--- src/rtl/decode_alu7.sv ---
// -----------------------------------------------------------------------------
// decode_alu7
//   ALU control decoder slice for the NLP-16a ALU. Decodes the 6-bit ALU
//   control word (Ctrl0 is the most significant / leftmost bit) together with
//   the carry flag into:
//     - ALU7_out : adder carry-in / shifter fill bit
//     - op_idx   : operation index (0..14), 15 for an unrecognised word
//     - illegal  : set when the word matches no operation
//   All outputs are registered with one cycle of latency. Synchronous reset.
//
// Ports
//   clk       in   1  system clock, rising edge
//   rst       in   1  synchronous, active-high reset
//   Ctrl0..5  in   1  control word bits (Ctrl0 = shift/rotate class,
//                     Ctrl1 = arithmetic class when Ctrl0 = 0)
//   c_flag    in   1  current carry flag
//   ALU7_out  out  1  registered carry-in / shift-fill bit
//   op_idx    out  4  registered operation index, 15 = illegal
//   illegal   out  1  registered illegal-word flag
// -----------------------------------------------------------------------------
module decode_alu7 (
    input  logic       clk,
    input  logic       rst,
    input  logic       Ctrl0,
    input  logic       Ctrl1,
    input  logic       Ctrl2,
    input  logic       Ctrl3,
    input  logic       Ctrl4,
    input  logic       Ctrl5,
    input  logic       c_flag,
    output logic       ALU7_out,
    output logic [3:0] op_idx,
    output logic       illegal
);

    typedef enum logic [3:0] {
        OP_MOV = 4'd0,
        OP_AND = 4'd1,
        OP_OR  = 4'd2,
        OP_NOT = 4'd3,
        OP_XOR = 4'd4,
        OP_ADD = 4'd5,
        OP_SUB = 4'd6,
        OP_INC = 4'd7,
        OP_DEC = 4'd8,
        OP_SLL = 4'd9,
        OP_SLA = 4'd10,
        OP_ROL = 4'd11,
        OP_SRL = 4'd12,
        OP_SRA = 4'd13,
        OP_ROR = 4'd14,
        OP_ILL = 4'd15
    } op_e;

    logic [5:0] word;
    op_e        op_nxt;
    logic       alu7_nxt;
    logic       ill_nxt;

    assign word = {Ctrl0, Ctrl1, Ctrl2, Ctrl3, Ctrl4, Ctrl5};

    always_comb begin
        op_nxt   = OP_ILL;
        alu7_nxt = 1'b0;
        ill_nxt  = 1'b0;
        case (word)
            6'b000000: op_nxt = OP_MOV;
            6'b000110: op_nxt = OP_AND;
            6'b001010: op_nxt = OP_OR;
            6'b001100: op_nxt = OP_NOT;
            6'b001110: op_nxt = OP_XOR;
            6'b010010: op_nxt = OP_ADD;
            // Subtract is A + ~B + 1; increment is A + 0 + 1.
            6'b010001: begin
                op_nxt   = OP_SUB;
                alu7_nxt = 1'b1;
            end
            6'b011011: begin
                op_nxt   = OP_INC;
                alu7_nxt = 1'b1;
            end
            // Decrement adds all-ones, so no carry-in.
            6'b011000: op_nxt = OP_DEC;
            6'b100000: op_nxt = OP_SLL;
            6'b100100: op_nxt = OP_SLA;
            // Rotates go through carry: the fill bit is the carry flag.
            6'b100010: begin
                op_nxt   = OP_ROL;
                alu7_nxt = c_flag;
            end
            6'b101000: op_nxt = OP_SRL;
            // Sign replication for SRA happens in the datapath.
            6'b101100: op_nxt = OP_SRA;
            6'b101010: begin
                op_nxt   = OP_ROR;
                alu7_nxt = c_flag;
            end
            default: begin
                op_nxt  = OP_ILL;
                ill_nxt = 1'b1;
            end
        endcase
    end

    always_ff @(posedge clk) begin
        if (rst) begin
            ALU7_out <= 1'b0;
            op_idx   <= OP_ILL;
            illegal  <= 1'b0;
        end else begin
            ALU7_out <= alu7_nxt;
            op_idx   <= op_nxt;
            illegal  <= ill_nxt;
        end
    end

endmodule

--- config.mk ---
export PLATFORM = ihp-sg13g2
export DESIGN_NAME = decode_alu7
export DESIGN_NICKNAME = d
export VERILOG_FILES = /design/src/rtl/decode_alu7.sv
export SDC_FILE = /design/constraint.sdc
export NUM_CORES = 1
export LEC_CHECK = 0
export BUFFER_PORTS_ARGS = -buffer_cell sg13g2_buf_2
export CAP_MARGIN = 0
export CORE_AREA = 20 20 83 86
export DETAILED_ROUTE_END_ITERATION = 8
export DIE_AREA = 0 0 103 106
export PLACE_DENSITY_LB_ADDON = 0.15
export SYNTH_ARGS = -nofsm -noshare
export SYNTH_HDL_FRONTEND = slang
export SYNTH_SLANG_ARGS = --single-unit
--- constraint.sdc ---
create_clock -name clk -period 0.8 [get_ports clk]
set_input_delay 0 -clock clk [delete_from_list [all_inputs] [get_ports clk]]
set_output_delay 0 -clock clk [all_outputs]
set_load 0.01 [all_outputs]
# Yosys cells after proc, flatten, opt, wreduce, memory -nomap -nowiden
# Cells that the tools add are included.
op_classes:
  mux: 3
  eq_ne: 14
  n_reduce_logical: 4
op_table:
  columns: ["op", "n"]
  rows:
  - ["case mux 4 bit (15 select lines)", 1]
  - ["== test 6 bit (second input constant)", 6]
  - ["== test 6 x 5 -> 1 bit (second input constant)", 4]
  - ["== test 6 x 4 -> 1 bit (second input constant)", 3]
  - ["OR reduction 15 bit", 1]
  - ["== test 6 x 3 -> 1 bit (second input constant)", 1]
  - ["logical NOT 6 bit", 1]
  - ["OR reduction 2 bit", 2]
  - ["case mux 1 bit (2 select lines)", 1]
  - ["two-way mux 1 bit", 1]
totals:
  ff_bits: 6
  wordCells: 24
  output_inout_bits: 6

# Depth between registers and ports, before layout
# Gate-level depths: netlist of run 1.
logic_depth:
  depth_word: 3
  ltp_mapped: 5

# Least setup slack after synthesis of run 1
# No wires, ideal clock.
synth_timing:
  kind: "in2reg"
  startpoint: "input port Ctrl0"
  endpoint: "register op_idx[0]"
  stages: 5
  setup_slack_ps: 65
  t_arrival_ps: 618
  required_ps: 682
  path_buffers: 1
  cell_sequence: "buf_16 nor2b_1 a21o_1 a221oi_1 or4_1"
synth_via:
  elab_chain_len: 2
  word_cells_on_any_way: 16
  classes_between: "eq/ne: 14; mux: 1; reduce/logical: 1"
synth_rtl:
  columns: ["element", "line_no", "source"]
  rows:
  - ["from (decl)", "24", "input logic Ctrl0,"]
  - ["== test 6 bit, or another cell as far along", "66", "case (word)"]
  - ["case mux 4 bit (15 select lines) (*)", "66", null]
  - ["to (signal assigned)", "112", "op_idx <= op_nxt;"]
  - ["to (decl)", "32", "output logic [3:0] op_idx,"]
# Every way passes the cells marked *; elsewhere a longest branch is shown, timed or not.
# A chain may end at the register's enable or synchronous reset.

# Worst setup path after layout of run 1
layout_timing:
  startpoint: "input port Ctrl1"
  endpoint: "register op_idx[2]"
layout_via:
  elab_chain_len: 2
  word_cells_on_any_way: 16
  classes_between: "eq/ne: 14; mux: 1; reduce/logical: 1"
layout_rtl:
  columns: ["element", "line_no", "source"]
  rows:
  - ["from (decl)", "25", "input logic Ctrl1,"]
  - ["== test 6 bit, or another cell as far along", "66", null]
  - ["case mux 4 bit (15 select lines) (*)", "66", null]
# Marked as above.

==> run_results.csv, run 1 <==
group,metric,value,unit
critical_path,cp-start-kind,"input pin",
power,p_per_area,578,nW/um2
placement,place_area,1180,um2
worst_hold_path,hold_depth,2,
cells_and_area,final_util,32.0,%
yosys,ys_top_cells_by_area,"dfrbpq_1 31%, nor2b_1 8.7%, buf_16 4.8%",
sta,fin_hold_ws,0.00722,ns
grt,overflow,0,
grt,grt_util_metal2,6.34,%
power,ir_worst_vdd,0.793,mV
yosys,syn_avg_cell_area,14.9,um2
floorplanning,row_count,16,
sta,worst_pin_slew,0.132,ns
cells_and_area,seqCellArea,294,um2
clocking,cts_setup_buffers,0,
sta,clock.fmax,1420,MHz
grt,grt_max_degree,9,
critical_path,crit_arrival,0.73,ns
detailed_routing,routed_via_density,5.22,
floorplanning,ios,15,
critical_path,crit_type,"input pin to flip-flop",
yosys,synthFlopType,"dfrbpq_1",
status,status,"finished, final reports clean",
floorplanning,dieHeight,106,um
grt,metal3_usage,4.11,%
clocking,clockRootBuffer,"buf_2",
cells_and_area,antenna_cells,0,
detailed_routing,via_count,527,
sta,period_needed,0.704,ns
sta,slew_viol_final,0,
yosys,seq_area_frac_synth,31.3,%
sta,rsz0062_at_grt,"no",
detailed_routing,dr.pass1.iters,4,
cells_and_area,final_common_cell,"buf_2",
sta,slew_headroom,94.7,%
cells_and_area,drive_gt1_share,22.8,%
floorplanning,die_x,103,um
detailed_routing,wire_per_inst,18.5,um
yosys,yosys.area.top_type_share,31.3,%
grt,grt_pass1_wl,3000,um
floorplanning,num_tap_cells,0,
cells_and_area,multi_input_comb_area,530,um2
cells_and_area,fill_cells,277,
sta,setup_slack,0.0961,ns
worst_hold_path,hp-class,"input pin to flip-flop",
power,leakage,162,nW
critical_path,required,0.83,ns
clocking,htreeDepth,1,
cells_and_area,fin_cells,101,
clocking,cts_resized,0,
clocking,cts-buffers-inserted,3,
grt,grt_use_metal4,0,%
yosys,synth_cells,63,
placement,place_inst,98,
clocking,clkTransAtPathRegs,0.04,ns
floorplanning,die_area,10900,um2
floorplanning,initial_core_util,24.9,%
sta,setup_viol,0,
clocking,clock_path_buffers,2,
floorplanning,core_area,3770,um2
clocking,cts_hold_buffers,0,
yosys,ys_ff_latch,6,
placement,numPortBuffers,14,
sta,drv_fanout,0,
grt,track_usage,2.53,%
yosys,yosysWarnings,1,
detailed_routing,drtIter0Drc,22,
cells_and_area,final_cell_mix,"21 x buf_2, 16 x buf_1, 9 x nor2b_1",
grt,grt_pass1_vias,531,
placement,dp_slack,-0.0520,ns
yosys,synth_top_area_cell,"dfrbpq_1",
detailed_routing,drc,0,
detailed_routing,ant_nets,0,
placement,place_congestion,0.511,
critical_path,endpoint_kind,"flip-flop",
yosys,netlist_area,938,um2
sta,hold_violations,0,
cells_and_area,area_growth,28.8,%
critical_path,critPathMaxFanout,5,
cells_and_area,layout.nets,112,
yosys,synth_cell_types,27,
sta,period_share,88.0,%
grt,antenna_found_initial,0,
grt,grt_busiest_layer,"Metal2",
cells_and_area,design_area,1210,um2
detailed_routing,routed_wl,1870,um
clocking,cts_tree,"done",
clocking,cts.sinks,6,
placement,dp_hpwl,1610,um
flow_run,cap_violations,0,
[path summary, 6_finish.rpt]
| path | startpoint | slack, ns | endpoint |
|---|---|---|---|
| max | Ctrl1 | 0.1 | op_idx[2] |
| min | rst | 0.007 | illegal |
[kinds of logic (layout without fill, tap and decap cells)]
group           after synthesis  count (layout)  share of synthesized area, %
xor+xnor                      6               6                          9.28
mux                           1               1                          1.93
flops                         6               6                          31.3
simple gates                 35              35                          37.3
other cells                   1               6                         0.774
buf+inv                       7              40                          11.4
compound gates                7               7                          7.93
[through the flow]
| step | power [mW] | TNS (ns) |
|---|---|---|
| final | 0.699 | 0 |
| after global placement | 0.568 | -0.106 |
| after detailed placement | 0.567 | -0.107 |
| after floorplan | 0.509 | 0 |
| after global routing | 0.735 | 0 |
| after CTS | 0.704 | 0 |
[worst max-delay path, cell delays in order]
cell	delay [ns]
buf_2	0.08
nor4_1	0.16
a21o_1	0.11
a221oi_1	0.08
buf_2	0.11
or4_1	0.20
[cells in the mapped netlist (all sizes together), types with 2 or more instances]
library cell  instances
nor2b                 9
dfrbpq                6
buf                   5
nor2                  5
a21oi                 3
nand2                 3
nor4                  3
or4                   3
xnor2                 3
xor2                  3
inv                   2
nand2b                2
nand3                 2
nand4                 2
nor3                  2
or3                   2
[routing by layer]
layer / vias up / wire [um]
Metal2: 232 / 997
Metal4: 0 / 2
Metal5: - / 0
Metal1: 293 / -
Metal3: 2 / 873
[sequential cells by signal, indices dropped and copies added, names as in the netlist]
signal and flops:
illegal 1, ALU7_out 1, op_idx 4
[power by group]
part / switching [mW] / internal, mW
Combinational: 0.0764 / 0.0812
Sequential: 0.00216 / 0.403
Clock: 0.0631 / 0.0734
Total: 0.142 / 0.557
[area by class of cell]
cell class	count	share of cell area [%]
Timing Repair Buffer	35	25.1
Multi-Input combinational cell	49	43.8
Inverter	2	0.901
Sequential cell	6	24.3
Tie cell	6	3.60
Clock buffer	3	2.25
(Power assumes the default switching activity.)
==> run 2: changes to the inputs <==
CTS_BUF_LIST = sg13g2_buf_16   (was unset)
SETUP_SLACK_MARGIN = 0.3   (was unset)
==> run 2 against run 1 <==
Effect of this change:
- die area stayed put
- maximum frequency is 0.83% higher
- clock power grew to 4.8 times the previous value
- critical path depth stayed put
- global-route usage is 0.23 points higher
- largest cell class is now buffers
- power is 86% higher
- final cell count is 14% higher
- design area is 40% higher
- non-clock buffer count is 14 higher
- worst hold slack better by 0.031 ns
- first-iteration DRC count is 23% lower
- core utilization is 13 points higher
==> run_results.csv, run 2 (synthesized netlist as in run 1, its figures left out) <==
group,metric,value,unit
sta,fin_hold_ws,0.0387,ns
sta,worst_pin_slew,0.156,ns
power,p_per_area,766,nW/um2
sta,clock.fmax,1430,MHz
cells_and_area,drive_gt1_share,33.0,%
sta,drv_fanout,0,
clocking,cts.sinks,6,
critical_path,crit_arrival,0.69,ns
detailed_routing,wire_per_inst,19.2,um
critical_path,required,0.79,ns
floorplanning,initial_core_util,24.9,%
grt,metal3_usage,3.65,%
grt,grt_max_degree,8,
sta,period_needed,0.698,ns
cells_and_area,seqCellArea,294,um2
grt,grt_use_metal4,0,%
grt,grt_pass1_wl,3340,um
sta,tns,0,ns
floorplanning,num_tap_cells,0,
floorplanning,core_area,3770,um2
cells_and_area,antenna_cells,0,
critical_path,cp-start-kind,"input pin",
sta,setup_viol,0,
cells_and_area,reg_top3,"op_idx (4), ALU7_out (1), illegal (1)",
sta,rsz0062_at_grt,"yes",
sta,slew_headroom,93.8,%
detailed_routing,drtIter0Drc,17,
sta,hold_violations,0,
sta,period_share,87.3,%
detailed_routing,drc,0,
clocking,htreeDepth,1,
critical_path,crit_type,"input pin to flip-flop",
detailed_routing,via_count,560,
clocking,cts-buffers-inserted,3,
grt,overflow,0,
grt,antenna_found_initial,0,
cells_and_area,final_cell_mix,"25 x buf_1, 14 x buf_2, 7 x buf_16",
power,leakage,145,nW
floorplanning,row_count,16,
detailed_routing,metal2Wirelength,1360,um
critical_path,critPathMaxFanout,5,
detailed_routing,routed_wl,2210,um
cells_and_area,regMostFlops,"op_idx",
clocking,clockRootBuffer,"buf_16",
status,status,"finished, final reports clean",
grt,grt_busiest_layer,"Metal2",
flow_run,cap_violations,0,
detailed_routing,wl_metal3,849,um
placement,place_congestion,0.495,
floorplanning,dieHeight,106,um
cells_and_area,final_util,45.0,%
detailed_routing,routed_via_density,4.87,
detailed_routing,dr.pass1.iters,4,
detailed_routing,wl_metal4,0,um
grt,grt_util_metal2,8.09,%
floorplanning,die_x,103,um
placement,dp_hpwl,1710,um
cells_and_area,fill_cells,234,
power,ir_worst_vdd,1.25,mV
clocking,cts_tree,"done",
worst_hold_path,hp-class,"input pin to flip-flop",
cells_and_area,design_area,1700,um2
cells_and_area,area_growth,80.9,%
cells_and_area,final_common_cell,"buf_1",
clocking,clock_path_buffers,2,
grt,grt_pass1_vias,574,
grt,track_usage,2.76,%
placement,numPortBuffers,14,
cells_and_area,multi_input_comb_area,581,um2
clocking,clkTransAtPathRegs,0.02,ns
cells_and_area,largest_reg_flops,4,
sta,slew_viol_final,0,
floorplanning,die_area,10900,um2
worst_hold_path,hold_depth,2,
detailed_routing,ant_nets,0,
clocking,cts_hold_buffers,0,
placement,place_area,1240,um2
critical_path,endpoint_kind,"flip-flop",
floorplanning,ios,15,
cells_and_area,layout.nets,126,
power,design_power_total,1.30,mW
## run 2: through the flow
stage               instances  worst slack (ns)
global placement          104           -0.0636
detailed placement        104           -0.0575
global route              115            0.0707
finish                    115             0.102
floorplan                  68            0.0741
CTS                       111             0.102
## run 2: routing by layer
metal	part of all wire (%)	vias up
Metal1	-	323
Metal2	62	235
Metal3	38	2
Metal4	0	0
Metal5	0	-
## run 2: final cells by class
| class | count | share of cell area [%] |
|---|---|---|
| clock buffers | 3 | 8.02 |
| inverters | 2 | 0.642 |
| multi-input cells | 49 | 34.2 |
| flip-flops and latches | 6 | 17.3 |
| tie cells | 6 | 2.57 |
| repair buffers | 49 | 37.2 |
## run 2: final timing paths
check             start   endpoint  slack [ns]
hold / removal      rst    illegal        0.04
setup / recovery  Ctrl0  op_idx[2]        0.10
## run 2: critical path, stage by stage
cell	delay [ns]
buf_16	0.06
nand2b_2	0.11
nor4_2	0.14
a221oi_1	0.07
buf_2	0.11
or4_1	0.20
## run 2: power by group
part	switching [mW]	internal, mW
Clock	0.113	0.543
Combinational	0.0909	0.146
Sequential	0.00243	0.404
## run 2: repair_timing
| action | in CTS | in global routing |
|---|---|---|
| pin swaps | 7 | 7 |
| setup buffers | 4 | 4 |
| resized for setup | 18 | 8 |
| endpoints found under the setup margin | 6 | 6 |
==> run 3: changes to the inputs <==
MAX_ROUTING_LAYER = Metal4   (was unset)
==> run 3 against run 2 <==
Effect of this change:
- critical path depth stayed put
- maximum frequency rose by 0.38%
- largest cell class unchanged
- combinational power about the same
- core utilization did not move
- power about the same
- non-clock buffer count unchanged
- worst hold slack improved by 0.00077 ns
- final cell count is the same
- largest power group unchanged
==> run_results.csv, run 3 (synthesized netlist as in run 1, its figures left out) <==
group,metric,value,unit
grt,antenna_found_initial,0,
power,ir_worst_vdd,1.25,mV
status,status,"finished, final reports clean",
clocking,cts_tree,"done",
placement,place_congestion,0.610,
flow_run,cap_violations,0,
detailed_routing,dr.max_layer_used,"Metal4",
cells_and_area,final_cell_mix,"25 x buf_1, 14 x buf_2, 7 x buf_16",
clocking,clock_path_buffers,2,
floorplanning,initial_core_util,24.9,%
critical_path,cp-start-kind,"input pin",
floorplanning,num_tap_cells,0,
sta,worst_pin_slew,0.154,ns
sta,rsz0062_at_grt,"yes",
cells_and_area,layout.nets,126,
floorplanning,ios,15,
grt,grt_pass1_vias,575,
detailed_routing,routed_via_density,4.90,
detailed_routing,via_count,563,
placement,dp_hpwl,1710,um
floorplanning,dieHeight,106,um
worst_hold_path,worstHoldStart,"rst",
worst_hold_path,hp-class,"input pin to flip-flop",
critical_path,required,0.79,ns
cells_and_area,final_common_cell,"buf_1",
floorplanning,core_area,3770,um2
detailed_routing,drc,0,
floorplanning,die_area,10900,um2
sta,hold_violations,0,
clocking,cts.sinks,6,
detailed_routing,wl_metal4,7,um
floorplanning,row_count,16,
clocking,htreeDepth,1,
sta,drv_fanout,0,
worst_hold_path,hold_depth,2,
detailed_routing,ant_nets,0,
detailed_routing,metal2Wirelength,1350,um
detailed_routing,wl_metal3,852,um
sta,period_needed,0.695,ns
detailed_routing,wire_per_inst,19.2,um
critical_path,crit_arrival,0.69,ns
cells_and_area,antenna_cells,0,
detailed_routing,drtIter0Drc,22,
power,leakage,145,nW
cells_and_area,area_growth,80.9,%
floorplanning,die_x,103,um
clocking,cts-buffers-inserted,3,
sta,slew_headroom,93.8,%
clocking,clockRootBuffer,"buf_16",
worst_hold_path,min_to,"illegal",
detailed_routing,routed_wl,2210,um
cells_and_area,regMostFlops,"op_idx",
critical_path,endpoint_kind,"flip-flop",
grt,grt_pass1_wl,3360,um
sta,setup_viol,0,
cells_and_area,final_util,45.0,%
grt,grt_max_degree,8,
critical_path,crit_type,"input pin to flip-flop",
placement,numPortBuffers,14,
sta,fin_hold_ws,0.0395,ns
cells_and_area,reg_top3,"op_idx (4), ALU7_out (1), illegal (1)",
cells_and_area,largest_reg_flops,4,
sta,slew_viol_final,0,
clocking,clkTransAtPathRegs,0.02,ns
detailed_routing,dr.pass1.iters,4,
critical_path,critPathMaxFanout,5,
grt,track_usage,3.90,%
sta,period_share,86.9,%
power,p_per_area,766,nW/um2
cells_and_area,drive_gt1_share,33.0,%
grt,overflow,0,
sta,clock.fmax,1440,MHz
==> run 3: stage by stage <==
step	instances	setup slack (ns)	area, um2	TNS, ns	power (mW)
after floorplan	68	0.0741	989	0	0.511
after global placement	104	-0.0636	1240	-0.153	0.577
after detailed placement	104	-0.0575	1240	-0.140	0.578
after CTS	111	0.102	1580	0	1.28
after global routing	115	0.0707	1700	0	1.34
final	115	0.105	1700	0	1.30
==> run 3: critical path: stages <==
cell and delay (ns):
buf_16 0.06, nand2b_2 0.11, nor4_2 0.15, a221oi_1 0.07, buf_2 0.11, or4_1 0.20
==> run 3: metal layers <==
layer	track usage, %	vias up
Metal5	-	-
Metal4	0	0
Metal3	3.62	4
Metal2	8.18	236
Metal1	-	323
==> run 3: how the worst max path moves through the flow <==
| stage | end | startpoint | depth (start not counted) | slack (ns) |
|---|---|---|---|---|
| 2_1_floorplan | op_idx[0] | Ctrl0 | 5 | 0.07 |
| 3_3_place_gp | op_idx[0] | Ctrl0 | 6 | -0.06 |
| 3_5_place_dp | op_idx[0] | Ctrl3 | 6 | -0.06 |
| 4_1_cts | op_idx[2] | Ctrl0 | 6 | 0.10 |
| 5_1_grt | op_idx[2] | Ctrl1 | 6 | 0.07 |
| 6_report | op_idx[2] | Ctrl0 | 6 | 0.10 |
==> run 3: power breakdown <==
| group | internal (mW) | switching (mW) |
|---|---|---|
| Combinational | 0.146 | 0.0906 |
| Clock | 0.543 | 0.113 |
| Sequential | 0.404 | 0.00235 |
| Total | 1.09 | 0.206 |
==> run 3: cell type report <==
cell class | instances | area [um2]
multi-input combinational | 49 | 581
clock buffer | 3 | 136
fill | 234 | 2080
inverter | 2 | 10.9
tie | 6 | 43.5
sequential | 6 | 294
timing repair buffer | 49 | 631
==> run 3: repair_timing <==
action,4_1_cts,5_1_grt
setup buffers,4,4
setup endpoints to repair,6,6
hold buffers,0,0
pin swaps,7,7
gates resized for setup,18,8
